The PDK used here is ASAP7 with modified .lib files: the timing, capacitance and power values were changed, while the .lef, .gds and wire RC files are unchanged. All results below are for the modified .lib, and differ from what the original PDK gives.

==> config.mk <==
export PLATFORM = asap7
export DESIGN_NAME = instr_loader
export DESIGN_NICKNAME = d
export VERILOG_FILES = /design/src/rtl/instr_loader.sv
export SDC_FILE = /design/constraint.sdc
export NUM_CORES = 1
export LEC_CHECK = 0
export ABC_AREA = 0
export BC_NLDM_LIB_FILES = /design/modified/asap7sc7p5t_AO_RVT_FF_nldm_211120.lib /design/modified/asap7sc7p5t_INVBUF_RVT_FF_nldm_220122.lib /design/modified/asap7sc7p5t_OA_RVT_FF_nldm_211120.lib /design/modified/asap7sc7p5t_SIMPLE_RVT_FF_nldm_211120.lib /design/modified/asap7sc7p5t_SEQ_RVT_FF_nldm_220123.lib
export BUFFER_PORTS_ARGS = -buffer_cell BUFx2_ASAP7_75t_R
export CAP_MARGIN = 10
export CORE_MARGIN = 1.2
export CORE_UTILIZATION = 40
export CORNER = BC
export DETAILED_ROUTE_END_ITERATION = 7
export PLACE_DENSITY = 0.62
export SYNTH_ARGS = -nofsm -noshare
export SYNTH_HDL_FRONTEND = slang
export SYNTH_SLANG_ARGS = --single-unit
export TNS_END_PERCENT = 10
==> constraint.sdc <==
# times in ps, capacitances in fF
create_clock -name i_clk -period 600 [get_ports i_clk]
set_clock_uncertainty 15 [all_clocks]
set_input_delay 120 -clock i_clk [delete_from_list [all_inputs] [get_ports i_clk]]
set_output_delay 120 -clock i_clk [all_outputs]
set_load 1 [all_outputs]
==> src/rtl/instr_loader.sv <==
// Boot loader: parses a [len16][payload][csum8] byte stream into 32-bit instruction-memory writes.
// Latency: one cycle from the 4th byte of a word to imem_we; one cycle from the checksum byte to done/err.
// Backpressure: in_ready is a pure state decode, so a byte is accepted on every cycle with in_valid while loading.
module instr_loader #(
  parameter int ADDR_WIDTH = 10
) (
  input  logic                  i_clk,
  input  logic                  i_rst,
  input  logic                  i_start,
  input  logic [7:0]            i_in_data,
  input  logic                  i_in_valid,
  output logic                  o_in_ready,
  output logic                  o_imem_we,
  output logic [ADDR_WIDTH-1:0] o_imem_addr,
  output logic [31:0]           o_imem_wdata,
  output logic                  o_cpu_rst,
  output logic                  o_busy,
  output logic                  o_done,
  output logic                  o_err
);

  // Largest word count that fits in instruction memory.
  localparam logic [16:0] MAX_WORDS = 17'd1 << (ADDR_WIDTH - 2);

  typedef enum logic [2:0] {
    S_IDLE, S_LEN0, S_LEN1, S_DATA, S_CSUM, S_DONE, S_ERR
  } state_t;

  state_t                r_state;
  state_t                w_next;
  logic [7:0]            r_len_lo;
  logic [15:0]           r_len;
  logic [1:0]            r_byte_cnt;
  logic [15:0]           r_word_idx;
  logic [23:0]           r_asm;
  logic [7:0]            r_sum;
  logic                  r_we;
  logic [ADDR_WIDTH-1:0] r_addr;
  logic [31:0]           r_wdata;
  logic                  r_done;
  logic                  r_err;

  logic                  w_xfer;
  logic                  w_start_ok;
  logic [15:0]           w_len;
  logic                  w_oversize;
  logic                  w_word_end;
  logic                  w_last_word;

  assign w_xfer      = i_in_valid && o_in_ready;
  assign w_start_ok  = i_start && ((r_state == S_IDLE) || (r_state == S_DONE) || (r_state == S_ERR));
  assign w_len       = {i_in_data, r_len_lo};
  assign w_oversize  = {1'b0, w_len} > MAX_WORDS;
  assign w_word_end  = (r_state == S_DATA) && w_xfer && (r_byte_cnt == 2'd3);
  assign w_last_word = (r_word_idx == (r_len - 16'd1));

  assign o_imem_we    = r_we;
  assign o_imem_addr  = r_addr;
  assign o_imem_wdata = r_wdata;
  assign o_done       = r_done;
  assign o_err        = r_err;

  // State register.
  always_ff @(posedge i_clk) begin
    if (i_rst) begin
      r_state <= S_IDLE;
    end else begin
      r_state <= w_next;
    end
  end

  // Next-state and state-decoded outputs; the core stays in reset unless the last load verified.
  always_comb begin
    w_next     = r_state;
    o_in_ready = 1'b0;
    o_busy     = 1'b0;
    o_cpu_rst  = 1'b1;
    case (r_state)
      S_IDLE, S_ERR: begin
        if (w_start_ok) w_next = S_LEN0;
      end
      S_DONE: begin
        o_cpu_rst = 1'b0;
        if (w_start_ok) w_next = S_LEN0;
      end
      S_LEN0: begin
        o_in_ready = 1'b1;
        o_busy     = 1'b1;
        if (w_xfer) w_next = S_LEN1;
      end
      S_LEN1: begin
        o_in_ready = 1'b1;
        o_busy     = 1'b1;
        if (w_xfer) begin
          if (w_oversize)         w_next = S_ERR;
          else if (w_len == '0)   w_next = S_CSUM;
          else                    w_next = S_DATA;
        end
      end
      S_DATA: begin
        o_in_ready = 1'b1;
        o_busy     = 1'b1;
        if (w_word_end && w_last_word) w_next = S_CSUM;
      end
      S_CSUM: begin
        o_in_ready = 1'b1;
        o_busy     = 1'b1;
        if (w_xfer) w_next = (i_in_data == r_sum) ? S_DONE : S_ERR;
      end
      default: w_next = S_IDLE;
    endcase
  end

  // Datapath: length capture, word assembly, running checksum, write strobe and result flags.
  always_ff @(posedge i_clk) begin
    if (i_rst) begin
      r_len_lo   <= '0;
      r_len      <= '0;
      r_byte_cnt <= '0;
      r_word_idx <= '0;
      r_asm      <= '0;
      r_sum      <= '0;
      r_we       <= 1'b0;
      r_addr     <= '0;
      r_wdata    <= '0;
      r_done     <= 1'b0;
      r_err      <= 1'b0;
    end else begin
      r_we <= 1'b0;
      if (w_start_ok) begin
        r_done     <= 1'b0;
        r_err      <= 1'b0;
        r_byte_cnt <= '0;
        r_word_idx <= '0;
        r_sum      <= '0;
      end
      if ((r_state == S_LEN0) && w_xfer) begin
        r_len_lo <= i_in_data;
      end
      if ((r_state == S_LEN1) && w_xfer) begin
        r_len <= w_len;
        if (w_oversize) r_err <= 1'b1;
      end
      if ((r_state == S_DATA) && w_xfer) begin
        r_sum      <= r_sum + i_in_data;
        r_byte_cnt <= r_byte_cnt + 2'd1;
        // Bytes arrive LSB first, so shift each new one in from the top.
        r_asm      <= {i_in_data, r_asm[23:8]};
        if (r_byte_cnt == 2'd3) begin
          r_we       <= 1'b1;
          r_addr     <= {r_word_idx[ADDR_WIDTH-3:0], 2'b00};
          r_wdata    <= {i_in_data, r_asm};
          r_word_idx <= r_word_idx + 16'd1;
        end
      end
      if ((r_state == S_CSUM) && w_xfer) begin
        if (i_in_data == r_sum) r_done <= 1'b1;
        else                    r_err  <= 1'b1;
      end
    end
  end

endmodule

==> asap7_excerpts/config.mk <==
# Some lines of asap7/config.mk
# The design's config.mk overrides what is set with ?=.
export DONT_USE_CELLS          = *x1p*_ASAP7* *xp*_ASAP7*
export DONT_USE_CELLS          += SDF* ICG*
export MIN_ROUTING_LAYER       ?= M2
export MIN_CLK_ROUTING_LAYER   ?= M4
export MAX_ROUTING_LAYER       ?= M7
==> asap7_excerpts/tech.lef <==
# Some lines of asap7/lef/asap7_tech_1x_201209.lef
LAYER M1
  TYPE ROUTING ;
  DIRECTION VERTICAL ;
  PITCH 0.036 ;
  WIDTH 0.018 ;
END M1
LAYER M2
  TYPE ROUTING ;
  DIRECTION HORIZONTAL ;
  WIDTH 0.018 ;
  PITCH 0.045 0.036 ;
END M2
LAYER M3
  TYPE ROUTING ;
  DIRECTION VERTICAL ;
  PITCH 0.036 ;
  WIDTH 0.018 ;
END M3
LAYER M4
  TYPE ROUTING ;
  DIRECTION HORIZONTAL ;
  PITCH 0.048 ;
  WIDTH 0.024 ;
END M4
LAYER M5
  TYPE ROUTING ;
  DIRECTION VERTICAL ;
  PITCH 0.048 ;
  WIDTH 0.024 ;
END M5
LAYER M6
  TYPE ROUTING ;
  DIRECTION HORIZONTAL ;
  PITCH 0.064 ;
  WIDTH 0.032 ;
END M6
LAYER M7
  TYPE ROUTING ;
  DIRECTION VERTICAL ;
  PITCH 0.064 ;
  WIDTH 0.032 ;
  TYPE ROUTING ;
  DIRECTION VERTICAL ;
END M7
# Some lines of asap7/lef/asap7sc7p5t_28_R_1x_220121a.lef
SITE asap7sc7p5t
  CLASS CORE ;
  SIZE 0.054 BY 0.270 ;
END asap7sc7p5t
==> asap7_excerpts/setRC.tcl <==
# Some lines of asap7/setRC.tcl
# Resistance in kohm and capacitance in fF, per um of wire. Final timing uses extracted values instead.
set_layer_rc -layer M2 -resistance 4.62311E-02 -capacitance 1.84542E-01
set_layer_rc -layer M3 -resistance 3.63251E-02 -capacitance 1.53955E-01
set_layer_rc -layer M4 -resistance 2.03083E-02 -capacitance 1.89434E-01
set_layer_rc -layer M5 -resistance 1.93005E-02 -capacitance 1.71593E-01
set_layer_rc -layer M6 -resistance 1.18619E-02 -capacitance 1.76146E-01
set_layer_rc -layer M7 -resistance 1.25311E-02 -capacitance 1.47030E-01
set_wire_rc -signal -resistance 3.23151E-02 -capacitance 1.73323E-01
set_wire_rc -clock -resistance 5.13971E-02 -capacitance 1.44549E-01
==> asap7_excerpts/modified/cells.lib <==
/* modified .lib (not the original values) */
/* Excerpt of the modified library that the flow read. Cells: for some kinds of gate, the type with
   the most total area after synthesis (run 1). It also covers part of the worst setup path after
   synthesis (run 1). Delay tables are given for some arcs of that path, cut to the rows and columns
   near its slews and loads. Of an arc's conditions, only those that set its delay on the path are
   kept. The other tables are samples, cut to their first index points. All files have the units and
   conditions of the first. Everything else is left out. */
/* /design/modified/asap7sc7p5t_AO_RVT_FF_nldm_211120.lib (modified) */
library (asap7sc7p5t_AO_RVT_FF_nldm_211120) {
  delay_model : table_lookup;
  capacitive_load_unit (1,ff);
  leakage_power_unit : "1pW";
  time_unit : "1ps";
  voltage_unit : "1V";
  nom_voltage : 0.77;
  lu_table_template (delay_template_7x7_x1) {
    variable_1 : input_net_transition;
    variable_2 : total_output_net_capacitance;
  }
  cell (AOI21x1_ASAP7_75t_R) {
    area : 0.11664;
    leakage_power () {
      value : 52.5152;
    }
    pin (Y) {
      direction : output;
      function : "(!A1 * !B) + (!A2 * !B)";
      timing () {
        related_pin : "A1";
        timing_sense : negative_unate;
        timing_type : combinational;
        cell_fall (delay_template_7x7_x1) {
          index_1 ("20, 40, 80");
          index_2 ("0.36, 0.72");
          values ( \
            "11.2286, 12.7619", \
            "13.9416, 15.9564", \
            "17.4354, 19.9681" \
          );
        }
      }
    }
    pin (A1) {
      direction : input;
      capacitance : 1.47535;
      rise_capacitance : 1.4557;
      fall_capacitance : 1.47535;
    }
    pin (A2) {
      direction : input;
      capacitance : 1.29683;
      rise_capacitance : 1.29572;
      fall_capacitance : 1.29683;
    }
    pin (B) {
      direction : input;
      capacitance : 1.47753;
      rise_capacitance : 1.47753;
      fall_capacitance : 1.47456;
    }
  }
}
/* /design/modified/asap7sc7p5t_INVBUF_RVT_FF_nldm_220122.lib (modified) */
library (asap7sc7p5t_INVBUF_RVT_FF_nldm_211120) {
  lu_table_template (delay_template_7x7_x1) {
    variable_1 : input_net_transition;
    variable_2 : total_output_net_capacitance;
  }
  cell (BUFx2_ASAP7_75t_R) {
    area : 0.0729;
    leakage_power () {
      value : 33.9217;
    }
    pin (Y) {
      direction : output;
      function : "A";
      timing () {
        related_pin : "A";
        timing_sense : positive_unate;
        timing_type : combinational;
        cell_fall (delay_template_7x7_x1) {
          index_1 ("5, 10");
          index_2 ("5.76, 11.52");
          values ( \
            "28.9373, 39.2809", \
            "31.3366, 41.6771" \
          );
        }
      }
    }
    pin (A) {
      direction : input;
      capacitance : 0.634746;
      rise_capacitance : 0.634746;
      fall_capacitance : 0.634377;
    }
  }
  cell (INVx1_ASAP7_75t_R) {
    area : 0.04374;
    leakage_power () {
      value : 12.7203;
    }
    pin (Y) {
      direction : output;
      function : "!A";
      timing () {
        related_pin : "A";
        timing_sense : negative_unate;
        timing_type : combinational;
        cell_fall (delay_template_7x7_x1) {
          index_1 ("5, 10, 20");
          index_2 ("1.44, 2.88");
          values ( \
            "5.61334, 8.56183", \
            "6.9843, 10.0053", \
            "8.94098, 12.6358" \
          );
        }
      }
    }
    pin (A) {
      direction : input;
      capacitance : 1.01874;
      rise_capacitance : 1.01868;
      fall_capacitance : 1.01874;
    }
  }
}
/* /design/modified/asap7sc7p5t_OA_RVT_FF_nldm_211120.lib (modified) */
library (asap7sc7p5t_OA_RVT_FF_nldm_211120) {
  lu_table_template (delay_template_7x7_x1) {
    variable_1 : input_net_transition;
    variable_2 : total_output_net_capacitance;
  }
  power_lut_template (power_template_7x7_x1) {
    variable_1 : input_transition_time;
    variable_2 : total_output_net_capacitance;
  }
  cell (OA211x2_ASAP7_75t_R) {
    area : 0.11664;
    leakage_power () {
      value : 56.0337;
    }
    pin (Y) {
      direction : output;
      function : "(A1 * B * C) + (A2 * B * C)";
      timing () {
        related_pin : "A1";
        timing_sense : positive_unate;
        timing_type : combinational;
        cell_rise (delay_template_7x7_x1) {
          index_1 ("5, 10, 20");
          index_2 ("1.44, 2.88, 5.76");
          values ( \
            "17.2295, 19.7967, 24.0368", \
            "18.493, 20.9751, 25.2355", \
            "20.9258, 23.4681, 27.7125" \
          );
        }
      }
      internal_power () {
        related_pin : "C";
        when : "(!A1 * A2 * B)";
        rise_power (power_template_7x7_x1) {
          index_1 ("5, 10");
          index_2 ("1.44, 2.88");
          values ( \
            "0.234615, 0.240748", \
            "0.232439, 0.238365" \
          );
        }
      }
    }
    pin (A1) {
      direction : input;
      capacitance : 0.665634;
      rise_capacitance : 0.660066;
      fall_capacitance : 0.665634;
    }
    pin (A2) {
      direction : input;
      capacitance : 0.701615;
      rise_capacitance : 0.701182;
      fall_capacitance : 0.701615;
    }
    pin (B) {
      direction : input;
      capacitance : 0.537531;
      rise_capacitance : 0.537531;
      fall_capacitance : 0.529258;
    }
    pin (C) {
      direction : input;
      capacitance : 0.550131;
      rise_capacitance : 0.550131;
      fall_capacitance : 0.540145;
    }
  }
}
/* /design/modified/asap7sc7p5t_SIMPLE_RVT_FF_nldm_211120.lib (modified) */
library (asap7sc7p5t_SIMPLE_RVT_FF_nldm_250407) {
  lu_table_template (delay_template_7x7) {
    variable_1 : input_net_transition;
    variable_2 : total_output_net_capacitance;
  }
  power_lut_template (power_template_7x7) {
    variable_1 : input_transition_time;
    variable_2 : total_output_net_capacitance;
  }
  cell (AND3x1_ASAP7_75t_R) {
    area : 0.08748;
    cell_leakage_power : 43.2031;
    leakage_power () {
      value : 43.2031;
    }
    pin (Y) {
      direction : output;
      function : "(A * B * C)";
      timing () {
        related_pin : "A";
        timing_sense : positive_unate;
        timing_type : combinational;
        cell_rise (delay_template_7x7) {
          index_1 ("5, 10");
          index_2 ("0.72, 1.44, 2.88");
          values ( \
            "12.8275, 14.9123, 18.4722", \
            "13.8502, 15.9234, 19.4778" \
          );
        }
      }
    }
    pin (A) {
      direction : input;
      capacitance : 0.738254;
      rise_capacitance : 0.737237;
      fall_capacitance : 0.738254;
    }
    pin (B) {
      direction : input;
      capacitance : 0.692065;
      rise_capacitance : 0.692065;
      fall_capacitance : 0.679442;
    }
    pin (C) {
      direction : input;
      capacitance : 0.729321;
      rise_capacitance : 0.729321;
      fall_capacitance : 0.71583;
    }
  }
  cell (FAx1_ASAP7_75t_R) {
    area : 0.20412;
    cell_leakage_power : 106.164;
    leakage_power () {
      value : 106.164;
    }
    pin (CON) {
      direction : output;
      function : "(!A * !B) + (!A * !CI) + (!B * !CI)";
      timing () {
        related_pin : "CI";
        timing_sense : negative_unate;
        timing_type : combinational;
        when : "(A * !B)";
        cell_fall (delay_template_7x7) {
          index_1 ("10, 20, 40, 80");
          index_2 ("1.44, 2.88");
          values ( \
            "23.0987, 32.0052", \
            "27.5738, 36.5046", \
            "34.9007, 45.3979", \
            "44.1265, 57.9607" \
          );
        }
      }
      timing () {
        related_pin : "CI";
        timing_sense : negative_unate;
        timing_type : combinational;
        when : "(!A * B)";
        cell_rise (delay_template_7x7) {
          index_1 ("10, 20, 40, 80");
          index_2 ("1.44, 2.88");
          values ( \
            "28.0232, 39.3853", \
            "32.5888, 43.9627", \
            "41.3737, 53.4241", \
            "53.7179, 69.3144" \
          );
        }
      }
    }
    pin (SN) {
      direction : output;
      function : "(A * B * !CI) + (A * !B * CI) + (!A * B * CI) + (!A * !B * !CI)";
      timing () {
        related_pin : "CI";
        timing_sense : non_unate;
        timing_type : combinational;
        cell_fall (delay_template_7x7) {
          index_1 ("20, 40, 80, 160");
          index_2 ("0.72, 1.44");
          values ( \
            "45.4839, 59.3093", \
            "53.2639, 67.951", \
            "64.6781, 81.7657", \
            "80.7792, 101.13" \
          );
        }
      }
    }
    pin (A) {
      direction : input;
      capacitance : 2.84016;
      rise_capacitance : 2.84016;
      fall_capacitance : 2.83755;
    }
    pin (B) {
      direction : input;
      capacitance : 3.11635;
      rise_capacitance : 3.11181;
      fall_capacitance : 3.11635;
    }
    pin (CI) {
      direction : input;
      capacitance : 2.29529;
      rise_capacitance : 2.29217;
      fall_capacitance : 2.29529;
    }
  }
  cell (NAND2x1_ASAP7_75t_R) {
    area : 0.08748;
    cell_leakage_power : 56.9578;
    leakage_power () {
      value : 56.9578;
    }
    pin (Y) {
      direction : output;
      function : "(!A) + (!B)";
      timing () {
        related_pin : "A";
        timing_sense : negative_unate;
        timing_type : combinational;
        cell_rise (delay_template_7x7) {
          index_1 ("20, 40, 80");
          index_2 ("0.72, 1.44, 2.88");
          values ( \
            "17.8267, 21.3018, 27.2078", \
            "23.9141, 28.3803, 36.0756", \
            "32.8093, 38.6674, 48.8028" \
          );
        }
      }
      internal_power () {
        related_pin : "B";
        rise_power (power_template_7x7) {
          index_1 ("5, 10, 20");
          index_2 ("0.72, 1.44, 2.88");
          values ( \
            "0.349639, 0.382269, 0.412124", \
            "0.318892, 0.347201, 0.380129", \
            "0.308021, 0.324957, 0.347678" \
          );
        }
      }
    }
    pin (A) {
      direction : input;
      capacitance : 1.12214;
      rise_capacitance : 1.12214;
      fall_capacitance : 1.08712;
    }
    pin (B) {
      direction : input;
      capacitance : 1.12377;
      rise_capacitance : 1.1221;
      fall_capacitance : 1.12377;
    }
  }
  cell (NOR2x1_ASAP7_75t_R) {
    area : 0.08748;
    cell_leakage_power : 30.7348;
    leakage_power () {
      value : 30.7348;
    }
    pin (Y) {
      direction : output;
      function : "(!A * !B)";
      timing () {
        related_pin : "A";
        timing_sense : negative_unate;
        timing_type : combinational;
        cell_rise (delay_template_7x7) {
          index_1 ("5, 10");
          index_2 ("0.72, 1.44, 2.88");
          values ( \
            "6.72714, 8.60009, 12.2633", \
            "7.93548, 9.86821, 13.5498" \
          );
        }
      }
    }
    pin (A) {
      direction : input;
      capacitance : 1.24196;
      rise_capacitance : 1.20013;
      fall_capacitance : 1.24196;
    }
    pin (B) {
      direction : input;
      capacitance : 1.25878;
      rise_capacitance : 1.25878;
      fall_capacitance : 1.25654;
    }
  }
  cell (OR3x1_ASAP7_75t_R) {
    area : 0.08748;
    cell_leakage_power : 31.3069;
    leakage_power () {
      value : 31.3069;
    }
    pin (Y) {
      direction : output;
      function : "(A) + (B) + (C)";
      timing () {
        related_pin : "A";
        timing_sense : positive_unate;
        timing_type : combinational;
        cell_rise (delay_template_7x7) {
          index_1 ("5, 10");
          index_2 ("0.72, 1.44, 2.88");
          values ( \
            "9.08683, 10.9802, 14.5289", \
            "10.3669, 12.2626, 15.8182" \
          );
        }
      }
    }
    pin (A) {
      direction : input;
      capacitance : 0.640621;
      rise_capacitance : 0.640621;
      fall_capacitance : 0.639418;
    }
    pin (B) {
      direction : input;
      capacitance : 0.600923;
      rise_capacitance : 0.589431;
      fall_capacitance : 0.600923;
    }
    pin (C) {
      direction : input;
      capacitance : 0.633343;
      rise_capacitance : 0.6205;
      fall_capacitance : 0.633343;
    }
  }
  cell (TIELOx1_ASAP7_75t_R) {
    area : 0.04374;
    cell_leakage_power : 0.523228;
    leakage_power () {
      value : 0.523228;
    }
    pin (L) {
      direction : output;
      function : "0";
    }
  }
  cell (XNOR2x2_ASAP7_75t_R) {
    area : 0.16038;
    cell_leakage_power : 60.2024;
    leakage_power () {
      value : 60.2024;
    }
    pin (Y) {
      direction : output;
      function : "(A * B) + (!A * !B)";
      timing () {
        related_pin : "A";
        timing_sense : non_unate;
        timing_type : combinational;
        cell_rise (delay_template_7x7) {
          index_1 ("5, 10, 20");
          index_2 ("1.44, 2.88, 5.76");
          values ( \
            "23.2235, 25.763, 30.3223", \
            "24.5176, 27.0631, 31.6178", \
            "26.7824, 29.3247, 33.8912" \
          );
        }
      }
    }
    pin (A) {
      direction : input;
      capacitance : 1.20129;
      rise_capacitance : 1.19417;
      fall_capacitance : 1.20129;
    }
    pin (B) {
      direction : input;
      capacitance : 1.12592;
      rise_capacitance : 1.12592;
      fall_capacitance : 1.01922;
    }
  }
}
/* /design/modified/asap7sc7p5t_SEQ_RVT_FF_nldm_220123.lib (modified) */
library (asap7sc7p5t_SEQ_RVT_FF_nldm_220123) {
  lu_table_template (delay_template_7x7) {
    variable_1 : input_net_transition;
    variable_2 : total_output_net_capacitance;
  }
  power_lut_template (passive_power_template_7x1) {
    variable_1 : input_transition_time;
  }
  cell (DFFHQNx1_ASAP7_75t_R) {
    area : 0.2916;
    leakage_power () {
      value : 103.982;
    }
    pin (QN) {
      direction : output;
      function : "IQN";
      timing () {
        related_pin : "CLK";
        timing_sense : non_unate;
        timing_type : rising_edge;
        cell_rise (delay_template_7x7) {
          index_1 ("5, 10");
          index_2 ("0.72, 1.44");
          values ( \
            "30.0419, 33.0067", \
            "31.4417, 34.3712" \
          );
        }
      }
    }
    pin (CLK) {
      direction : input;
      capacitance : 0.53245;
      rise_capacitance : 0.527798;
      fall_capacitance : 0.53245;
      internal_power () {
        when : "(!D * !QN)";
        fall_power (passive_power_template_7x1) {
          index_1 ("5, 10, 20");
          values ( \
            "0.956219, 0.9485, 0.941631" \
          );
        }
      }
    }
    pin (D) {
      direction : input;
      capacitance : 0.633777;
      rise_capacitance : 0.633777;
      fall_capacitance : 0.631641;
    }
    ff (IQN,IQNN) {
      clocked_on : "CLK";
      next_state : "!D";
    }
  }
}
The following results are with the modified .lib, not the original.
# ---- The excerpt's cells in the synthesized netlist (run 1)
# cell count area_um2
set synth_cell_usage {}
lappend synth_cell_usage {DFFHQNx1 120 34.992}
lappend synth_cell_usage {OA211x2 89 10.381}
lappend synth_cell_usage {NAND2x1 102 8.923}
lappend synth_cell_usage {INVx1 86 3.762}
lappend synth_cell_usage {XNOR2x2 19 3.047}
lappend synth_cell_usage {BUFx2 40 2.916}
lappend synth_cell_usage {OR3x1 28 2.449}
lappend synth_cell_usage {AOI21x1 19 2.216}
lappend synth_cell_usage {NOR2x1 20 1.750}
lappend synth_cell_usage {AND3x1 19 1.662}
lappend synth_cell_usage {FAx1 4 0.816}
lappend synth_cell_usage {TIELOx1 1 0.044}
lappend synth_cell_usage {{other types (24)} 114 13.224}
lappend synth_cell_usage {{all cells} 661 86.182}

# ---- Slew, load and delay along the worst setup path after synthesis (run 1)
# OpenSTA, ideal clock, no wires.
dict set report synth_path_start {
  path_type {input to register}
  port_arrival_ps 120.0
}
# cell arc edge_in_out in_slew_ps load_fF cell_delay_ps
set synth_arcs {}
lappend synth_arcs {BUFx2 A->Y fall->fall 0.0 7.82 30.2}
lappend synth_arcs {NAND2x1 A->Y fall->rise 33.1 2.29 30.1}
lappend synth_arcs {FAx1 CI->CON rise->fall 35.1 2.30 39.1}
lappend synth_arcs {FAx1 CI->CON fall->rise 53.2 2.62 56.3}
lappend synth_arcs {MAJx2 C->Y rise->rise 79.1 2.22 42.6}
lappend synth_arcs {INVx1 A->Y rise->fall 18.3 1.50 8.8}
lappend synth_arcs {MAJx2 C->Y fall->fall 10.5 2.30 33.5}
lappend synth_arcs {FAx1 CI->CON fall->rise 16.9 2.29 37.9}
lappend synth_arcs {FAx1 CI->SN rise->fall 62.5 1.09 67.9}
lappend synth_arcs {NAND2x1 A->Y fall->rise 49.9 1.46 31.0}
lappend synth_arcs {AOI21x1 A1->Y rise->fall 33.9 0.63 14.5}
dict set report synth_capture {
  arrival_time_ps 512.0
  required_ps 573.5
  setup_slack_ps 61.5
}

The following results are with the modified .lib, not the original.
==> results.toml, run 1 <==
[layout]
drive_gt1_share_pct = 36.02
area_growth_pct = 11.12
fin_cells = 814
layout_commonest_cell = "DFFHQNx1"
fin_nets = 711
final_cell_mix = "DFFHQNx1 (120), NAND2x1 (102), OA211x2 (89)"
n_antenna_cell = 0

[pwr]
cellPowerDensity_mw_per_mm2 = 13000
p_total_mw = 1.245
power_leakage_nw = 37.87
ir_worst_vdd_uv = 3778

[timing]
hold_violations = 0
clock.fmax_mhz = 2242
setup_viol = 0
post-route-period-util_pct = 74.35
tightest_slew_ps = 205.1
drv_slew = 0
fin_crit_ps = 446.1
maxSlewHeadroom_pct = 35.90
worst_slack_ps = 153.9
finalSetupTns_ps = 0
rsz0062_at_grt = "false"
hold_slack_ps = 28.44

[synth]
yosys.area.top_type = "DFFHQNx1"
ys_seq_area_share_pct = 40.60
synth_top_area_share_pct = 40.60
ys_top_cells_by_area = "DFFHQNx1 (41%), OA211x2 (12%), NAND2x1 (10%)"
synthDistinctLibCells = 36
syn_area_um2 = 86.18
ys_async_sr_fraction_pct = 0
syn_inst = 661
avgSynthCellArea_um2 = 0.1304
ys.flop_type = "DFFHQNx1"
ys_seq_elements = 120
ys_warn_count = 1

[run]
maxCapViolations = 0

[critical_path]
cp_common_cell = "FAx1"
crit_buf_inv = 2
cp_slowest_cell = "FAx1"
max_stage_delay_ps = 71
criticalPathCategory = "reg -> reg"
crit_path_end_kind = "flip-flop"
path_cells = "INVx1, NAND2x1, FAx1, FAx1, MAJx2, INVx1, MAJx2, FAx1, FAx1, NAND2x1, AOI21x1"
crit_arrival_ps = 521
crit_required_ps = 674
critPathTopFamily = "adder cells"
cp_max_fo = 4
start_kind = "flip-flop"

[clock_tree]
clkTransAtPathRegs_ps = 19
htreeDepth = 4
cts_buffers = 17
clockBufferDepth = 2
post_cts.repair.setup_buffers = 0
cts_tree = "built"
holdBufCountCts = 0
clock-sinks = 120
cts_resized = 0
insertion_delay_ps = 105
cts-root-buf = "BUFx4"

[routing]
wl_m2_um = 696
drtPass1Iterations = 4
m3_length_um = 744
drtIter0Drc = 164
post_drt_wl_per_cell_um = 1.963
viasPerCell = 6.964
num_vias = 5669
m4_length_um = 120
ant_nets = 0
drc_errors = 0
wirelength_um = 1598

[min_path]
holdCritPathClass = "reg -> reg"

[placed_design]
place.port_buffers = 57
dpl.hpwl_um = 1133
place_inst = 782
finalWeightedCongestion = 0.5305
place_ws_ps = 66.76

[grt]
grtUsageTotal_pct = 6.867
grt_first_pass_wirelength_um = 2579
grt_overflow = 0
grt_max_degree = 59
grt_pass1_vias = 5215

[floorplanning]
fp.dieW_um = 17.08
initial_core_util_pct = 41.15
rows = 53
io_pins = 60
dieArea_um2 = 291.7
core-area_um2 = 209.4
die_y_um = 17.08

[status]
status = "complete, no violations"
## sequential cells by signal, indices dropped and copies added (netlist names)
register	flops
o_done	1
r_asm	24
o_imem_addr	8
r_word_idx	16
o_imem_we	1
r_sum	8
o_imem_wdata	32
r_byte_cnt	2
o_err	1
r_state	3
r_len_lo	8
r_len	16
## logic make-up (layout without fill, tap and decap cells)
group                      count (synthesis)  count (layout)  synth area share (%)
AOI/OAI and AO/OA                        150             150                 19.84
adders and majority gates                  6               6                 1.252
DFF                                      120             120                 40.60
buffers and inverters                    135             181                 9.068
and+or+nand+nor                          212             212                 22.26
xor gates and xnor gates                  37              37                 6.919
other                                      1               2               0.05075
## power breakdown
group / total, mW / switching (mW) / leakage [nW] / internal, mW
Combinational: 0.373 / 0.148 / 22.2 / 0.225
Clock: 0.392 / 0.158 / 2.07 / 0.234
Sequential: 0.480 / 0.0358 / 13.6 / 0.444
## Yosys cell counts (4+ instances only)
| library cell | number |
|---|---|
| BUFx2 | 40 |
| OR4x1 | 9 |
| AND2x2 | 7 |
| AND4x1 | 10 |
| AND3x1 | 19 |
| OR3x1 | 28 |
| NAND2x1 | 102 |
| FAx1 | 4 |
| OR2x2 | 7 |
| NOR2x1 | 20 |
| AO21x1 | 17 |
| OA211x2 | 89 |
| AOI21x1 | 19 |
| OR5x1 | 4 |
| BUFx3 | 5 |
| XOR2x2 | 16 |
| DFFHQNx1 | 120 |
| XNOR2x2 | 19 |
| INVx1 | 86 |
| OA21x2 | 15 |
## metrics by stage
stage | cell area (um^2) | utilization, %
5_1_grt | 95.76 | 45.73
2_1_floorplan | 86.23 | -
4_1_cts | 95.76 | 45.73
3_3_place_gp | 90.08 | 43.01
3_5_place_dp | 90.08 | 43.01
6_report | 95.76 | 45.73
## layer usage
layer / track usage [%] / share of wire (%)
M2: 16.52 / 44
M3: 12.90 / 47
M4: 2.135 / 7.5
M5: 2.032 / 2.3
M6: 0 / 0
M7: 0 / 0
## path summary, 6_finish.rpt
path,from,end,slack (ps),cells past startpoint
min reg2reg,r_byte_cnt[0]$_SDFFE_PP0P_,r_byte_cnt[1]$_SDFFE_PP0P_,28,2
min,r_byte_cnt[0]$_SDFFE_PP0P_,r_byte_cnt[1]$_SDFFE_PP0P_,28,2
max reg2reg,r_sum[0]$_SDFFE_PP0P_,r_sum[6]$_SDFFE_PP0P_,154,11
max,r_sum[0]$_SDFFE_PP0P_,r_sum[6]$_SDFFE_PP0P_,154,11
## worst register-to-register path, stage delays in order (launching register included)
cell and delay, ps:
DFFHQNx1 45, INVx1 10, NAND2x1 20, FAx1 39
FAx1 58, MAJx2 43, INVx1 9, MAJx2 34
FAx1 40, FAx1 71, NAND2x1 32, AOI21x1 19
## area by class of cell
class	count	area [um^2]
clock buffer	22	4.884
clock inverter	10	0.8019
fill	1051	113.7
inverter	86	3.776
multi-input combinational	405	43.39
sequential	120	34.99
tap	106	3.091
tie	2	0.08748
timing repair buffer	63	4.739
No activity file was read; power rests on OpenSTA's default activity.
==> run 2: changes to the inputs <==
==> constraint.sdc (replaced) <==
# times in ps, capacitances in fF
create_clock -name i_clk -period 450 [get_ports i_clk]
set_clock_uncertainty 15 [all_clocks]
set_input_delay 90 -clock i_clk [delete_from_list [all_inputs] [get_ports i_clk]]
set_output_delay 90 -clock i_clk [all_outputs]
set_load 1 [all_outputs]
The following results are with the modified .lib, not the original.
==> results.toml, run 2 (synthesized netlist as in run 1, its figures left out) <==
[status]
status = "complete, no violations"

[floorplanning]
dieArea_um2 = 291.7
fp.dieW_um = 17.08
die_y_um = 17.08
initial_core_util_pct = 41.15
io_pins = 60
rows = 53
core-area_um2 = 209.4

[timing]
hold_violations = 0
tightest_slew_ps = 143.0
fin_crit_ps = 433.0
hold_slack_ps = 10.94
clock.fmax_mhz = 2310
maxSlewHeadroom_pct = 55.31
drv_slew = 0
rsz0062_at_grt = "false"
finalSetupTns_ps = 0
setup_viol = 0
post-route-period-util_pct = 96.22

[layout]
n_antenna_cell = 0
layout_commonest_cell = "DFFHQNx1"
area_growth_pct = 11.88
fillCellCount = 1088
drive_gt1_share_pct = 36.87
fin_nets = 719
final_cell_mix = "DFFHQNx1 (120), NAND2x1 (101), OA211x2 (89)"
postLayoutCellArea_um2 = 96.42
largest_register_ffs = 32
seqCellArea_um2 = 34.99
fin_cells = 822
multi_input_area_um2 = 43.45

[pwr]
pwr-share-clk_pct = 30.6
internal_power_mw = 1.211
power_frac_comb_pct = 30.4
power_leakage_nw = 38.21
ir_worst_vdd_uv = 3642
swShare_pct = 26.26
cellPowerDensity_mw_per_mm2 = 17030
seqPwrFrac_pct = 39.1
p_total_mw = 1.642
netSwitchingPower_mw = 0.4313

[routing]
ant_nets = 0
viasPerCell = 6.884
wirelength_um = 1605
drtPass1Iterations = 4
drc_errors = 0
post_drt_wl_per_cell_um = 1.953
num_vias = 5659
drtIter0Drc = 178

[clock_tree]
cts_buffers = 17
holdBufCountCts = 0
insertion_delay_ps = 104
cts-root-buf = "BUFx4"
clkTransAtPathRegs_ps = 19
post_cts.repair.setup_buffers = 0
clock-sinks = 120
cts_resized = 0
htreeDepth = 4
clockBufferDepth = 2
cts_tree = "built"

[grt]
grt_pass1_vias = 5235
grt_max_degree = 50
grtUsageTotal_pct = 6.844
grt_first_pass_wirelength_um = 2535
grt_overflow = 0

[placed_design]
finalWeightedCongestion = 0.5523
place.port_buffers = 57
dpl_cell_area_um2 = 90.83
dpl.hpwl_um = 1137
place_inst = 790

[critical_path]
crit_required_ps = 529
start_kind = "flip-flop"
crit_path_end_kind = "flip-flop"
criticalPathCategory = "reg -> reg"
cp_max_fo = 4
rr_worst_depth = 11
crit_arrival_ps = 512

[min_path]
min_path_cells = 2
holdCritPathClass = "in -> reg"

[run]
maxCapViolations = 0
[run 2: cell count changes in the layout (fill, tap and decap cells not counted), sizes merged]
cell | previous run | this run
INV | 96 | 92
BUF | 85 | 97
[run 2: layer usage]
layer  part of all wire, %  vias up  routed length, um  track usage, %
M1                       -     2290                  -               -
M2                      42     3087                667           15.26
M3                      49      231                793           13.84
M4                     6.6       51                106           2.230
M5                     2.3        0                 37           1.961
M6                       0        0                  0               0
M7                       0        -                  0               0
[run 2: final cells by class]
| cell class | count | share of cell area, % |
|---|---|---|
| flip-flops and latches | 120 | 36.29 |
| multi-input cells | 405 | 45.06 |
| tie cells | 2 | 0.09073 |
| inverters | 86 | 3.917 |
| clock inverters | 6 | 0.4083 |
| repair buffers | 71 | 5.640 |
| clock buffers | 26 | 5.383 |
| well taps | 106 | 3.206 |
[run 2: power groups by stage]
| stage | clock [mW] | combinational [mW] | sequential, mW |
|---|---|---|---|
| after floorplan | 0 | 0.498 | 0.641 |
| after global placement | 0 | 0.495 | 0.662 |
| after detailed placement | 0 | 0.498 | 0.662 |
| after CTS | 0.505 | 0.500 | 0.642 |
| after global routing | 0.521 | 0.516 | 0.644 |
| final | 0.502 | 0.499 | 0.642 |
[run 2: critical path, cell delays in order, from the launching register on]
cell      delay, ps
DFFHQNx1         46
INVx1            13
NAND2x2          20
FAx1             35
FAx1             47
MAJx2            43
INVx1             9
MAJx2            38
FAx1             44
FAx1             71
NAND2x1          28
AOI21x1          13
[run 2: final timing paths]
kind | start | endpoint | slack (ps)
max | r_sum[0]$_SDFFE_PP0P_ | r_sum[6]$_SDFFE_PP0P_ | 17
min | i_in_data[3] | o_imem_wdata[27]$_SDFFE_PP0P_ | 11
max reg2reg | r_sum[0]$_SDFFE_PP0P_ | r_sum[6]$_SDFFE_PP0P_ | 17
min reg2reg | r_asm[11]$_SDFFE_PP0P_ | r_asm[3]$_SDFFE_PP0P_ | 31
[run 2: stage by stage]
| stage | setup slack (ps) | utilization, % |
|---|---|---|
| 3_3_place_gp | -33.45 | 43.38 |
| 3_5_place_dp | -36.85 | 43.38 |
| 5_1_grt | 0.6699 | 46.04 |
| 4_1_cts | 17.03 | 46.04 |
| 2_1_floorplan | -22.48 | - |
| 6_report | 17.01 | 46.04 |
==> run 3: changes to the inputs <==
==> constraint.sdc (replaced) <==
# times in ps, capacitances in fF
create_clock -name i_clk -period 410 [get_ports i_clk]
set_clock_uncertainty 15 [all_clocks]
set_input_delay 82 -clock i_clk [delete_from_list [all_inputs] [get_ports i_clk]]
set_output_delay 82 -clock i_clk [all_outputs]
set_load 1 [all_outputs]
The following results are with the modified .lib, not the original.
==> results.toml, run 3 (synthesized netlist as in run 1, its figures left out) <==
[placed_design]
dpl.hpwl_um = 1150
place_inst = 795
place.port_buffers = 57
place_ws_ps = -74.31
finalWeightedCongestion = 0.5571

[routing]
drc_errors = 0
viasPerCell = 6.897
wirelength_um = 1620
ant_nets = 0
num_vias = 5711
post_drt_wl_per_cell_um = 1.957
drtIter0Drc = 145
drtPass1Iterations = 4

[critical_path]
critPathTopFamily = "adder cells"
start_kind = "flip-flop"
reg2reg_from = "r_sum[0]$_SDFFE_PP0P_"
cp_common_cell = "FAx1"
path_cells = "INVx1, NAND2x2, FAx1, FAx1, MAJx2, INVx1, MAJx2, FAx1, FAx1, XOR2x2, OA21x2, NOR2x1, OA21x2"
crit_required_ps = 490
crit_buf_inv = 2
rr_worst_depth = 13
criticalPathCategory = "reg -> reg"
cp_slowest_cell = "FAx1"
crit_arrival_ps = 500
rrSetupSlack_ps = -10
crit_path_end_kind = "flip-flop"
max_stage_delay_ps = 47
cp_max_fo = 2
r2r_end = "r_sum[7]$_SDFFE_PP0P_"

[clock_tree]
cts_tree = "built"
cts-root-buf = "BUFx4"
clock-sinks = 120
holdBufCountCts = 0
clockBufferDepth = 2
insertion_delay_ps = 101
cts_buffers = 17
clkTransAtPathRegs_ps = 18
htreeDepth = 4

[grt]
grt_first_pass_wirelength_um = 2587
grt_overflow = 0
grt_max_degree = 53
grt_pass1_vias = 5349
grtUsageTotal_pct = 6.909

[timing]
clock.fmax_mhz = 2380
hold_violations = 0
rsz0062_at_grt = "true"
tightest_slew_ps = 142.8
setup_viol = 2
maxSlewHeadroom_pct = 55.38
post-route-period-util_pct = 102.5
worst_slack_ps = -10.25
drv_slew = 0
fin_crit_ps = 420.3

[layout]
drive_gt1_share_pct = 37.40
fin_nets = 726
fin_cells = 828
final_cell_mix = "DFFHQNx1 (120), NAND2x1 (101), OA211x2 (89)"
largest_register_ffs = 32
n_antenna_cell = 0
layout_commonest_cell = "DFFHQNx1"
area_growth_pct = 12.43

[pwr]
ir_worst_vdd_uv = 5704
cellPowerDensity_mw_per_mm2 = 18430
power_leakage_nw = 38.52

[run]
maxCapViolations = 0

[floorplanning]
initial_core_util_pct = 41.15
io_pins = 60
die_y_um = 17.08
dieArea_um2 = 291.7
rows = 53
core-area_um2 = 209.4
fp.dieW_um = 17.08

[status]
status = "finished with violations"
violations = "setup timing"

[min_path]
min_path_cells = 2
min_from = "i_in_data[7]"
min_to = "o_imem_wdata[31]$_SDFFE_PP0P_"
holdCritPathClass = "in -> reg"
## run 3: through the flow
step	area [um^2]	total power [mW]	util [%]	TNS (ps)	hold slack (ps)
2_1_floorplan	86.47	1.250	-	-109.2	29.39
3_3_place_gp	91.33	1.271	43.61	-137.3	31.81
3_5_place_dp	91.33	1.276	43.61	-155.2	31.83
4_1_cts	96.81	1.790	46.23	-16.28	6.972
5_1_grt	96.90	1.827	46.27	-40.66	4.866
6_report	96.90	1.786	46.27	-19.15	8.060
## run 3: layout make-up
cell class	instances	area, um^2
Clock inverter	4	0.2333
Timing Repair Buffer	78	6.109
Fill cell	1055	112.5
Multi-Input combinational cell	405	43.45
Clock buffer	27	5.161
Sequential cell	120	34.99
Tie cell	2	0.08748
Tap cell	106	3.091
Inverter	86	3.776
## run 3: report_power, final
part	switching, mW	internal (mW)
Combinational	0.221	0.330
Sequential	0.0527	0.652
Clock	0.190	0.340
Total	0.464	1.32
## run 3: worst max path at each step
stage                                  endpoint  cells after the start                  start  slack (ps)
after global routing      r_sum[7]$_SDFFE_PP0P_                     13  r_sum[0]$_SDFFE_PP0P_         -20
after global placement    r_sum[6]$_SDFFE_PP0P_                     11           i_in_data[0]         -65
after CTS                 r_sum[7]$_SDFFE_PP0P_                     13  r_sum[0]$_SDFFE_PP0P_         -10
after floorplan           r_sum[6]$_SDFFE_PP0P_                     11           i_in_data[0]         -54
after detailed placement  r_sum[6]$_SDFFE_PP0P_                     11           i_in_data[0]         -74
final                     r_sum[7]$_SDFFE_PP0P_                     13  r_sum[0]$_SDFFE_PP0P_         -10
## run 3: routing by layer
layer	vias to the layer above	wire length, um	global-route usage, %
M2	3144	676	15.65
M5	0	41	2.017
M1	2302	-	-
M3	220	797	13.85
M7	-	0	0
M4	45	104	2.094
M6	0	0	0
## run 3: worst reg2reg max path: stages (launching register included)
cell and delay (ps):
DFFHQNx1 38, INVx1 10, NAND2x2 18, FAx1 38, FAx1 47, MAJx2 44
INVx1 10, MAJx2 38, FAx1 39, FAx1 42, XOR2x2 40, OA21x2 15
NOR2x1 7, OA21x2 15
## run 3: what timing repair did
item                       4_1_cts  5_1_grt
setup endpoints to repair        2        2
gates resized for setup          0        0
setup buffers                    1        1
pin swaps                        3        1
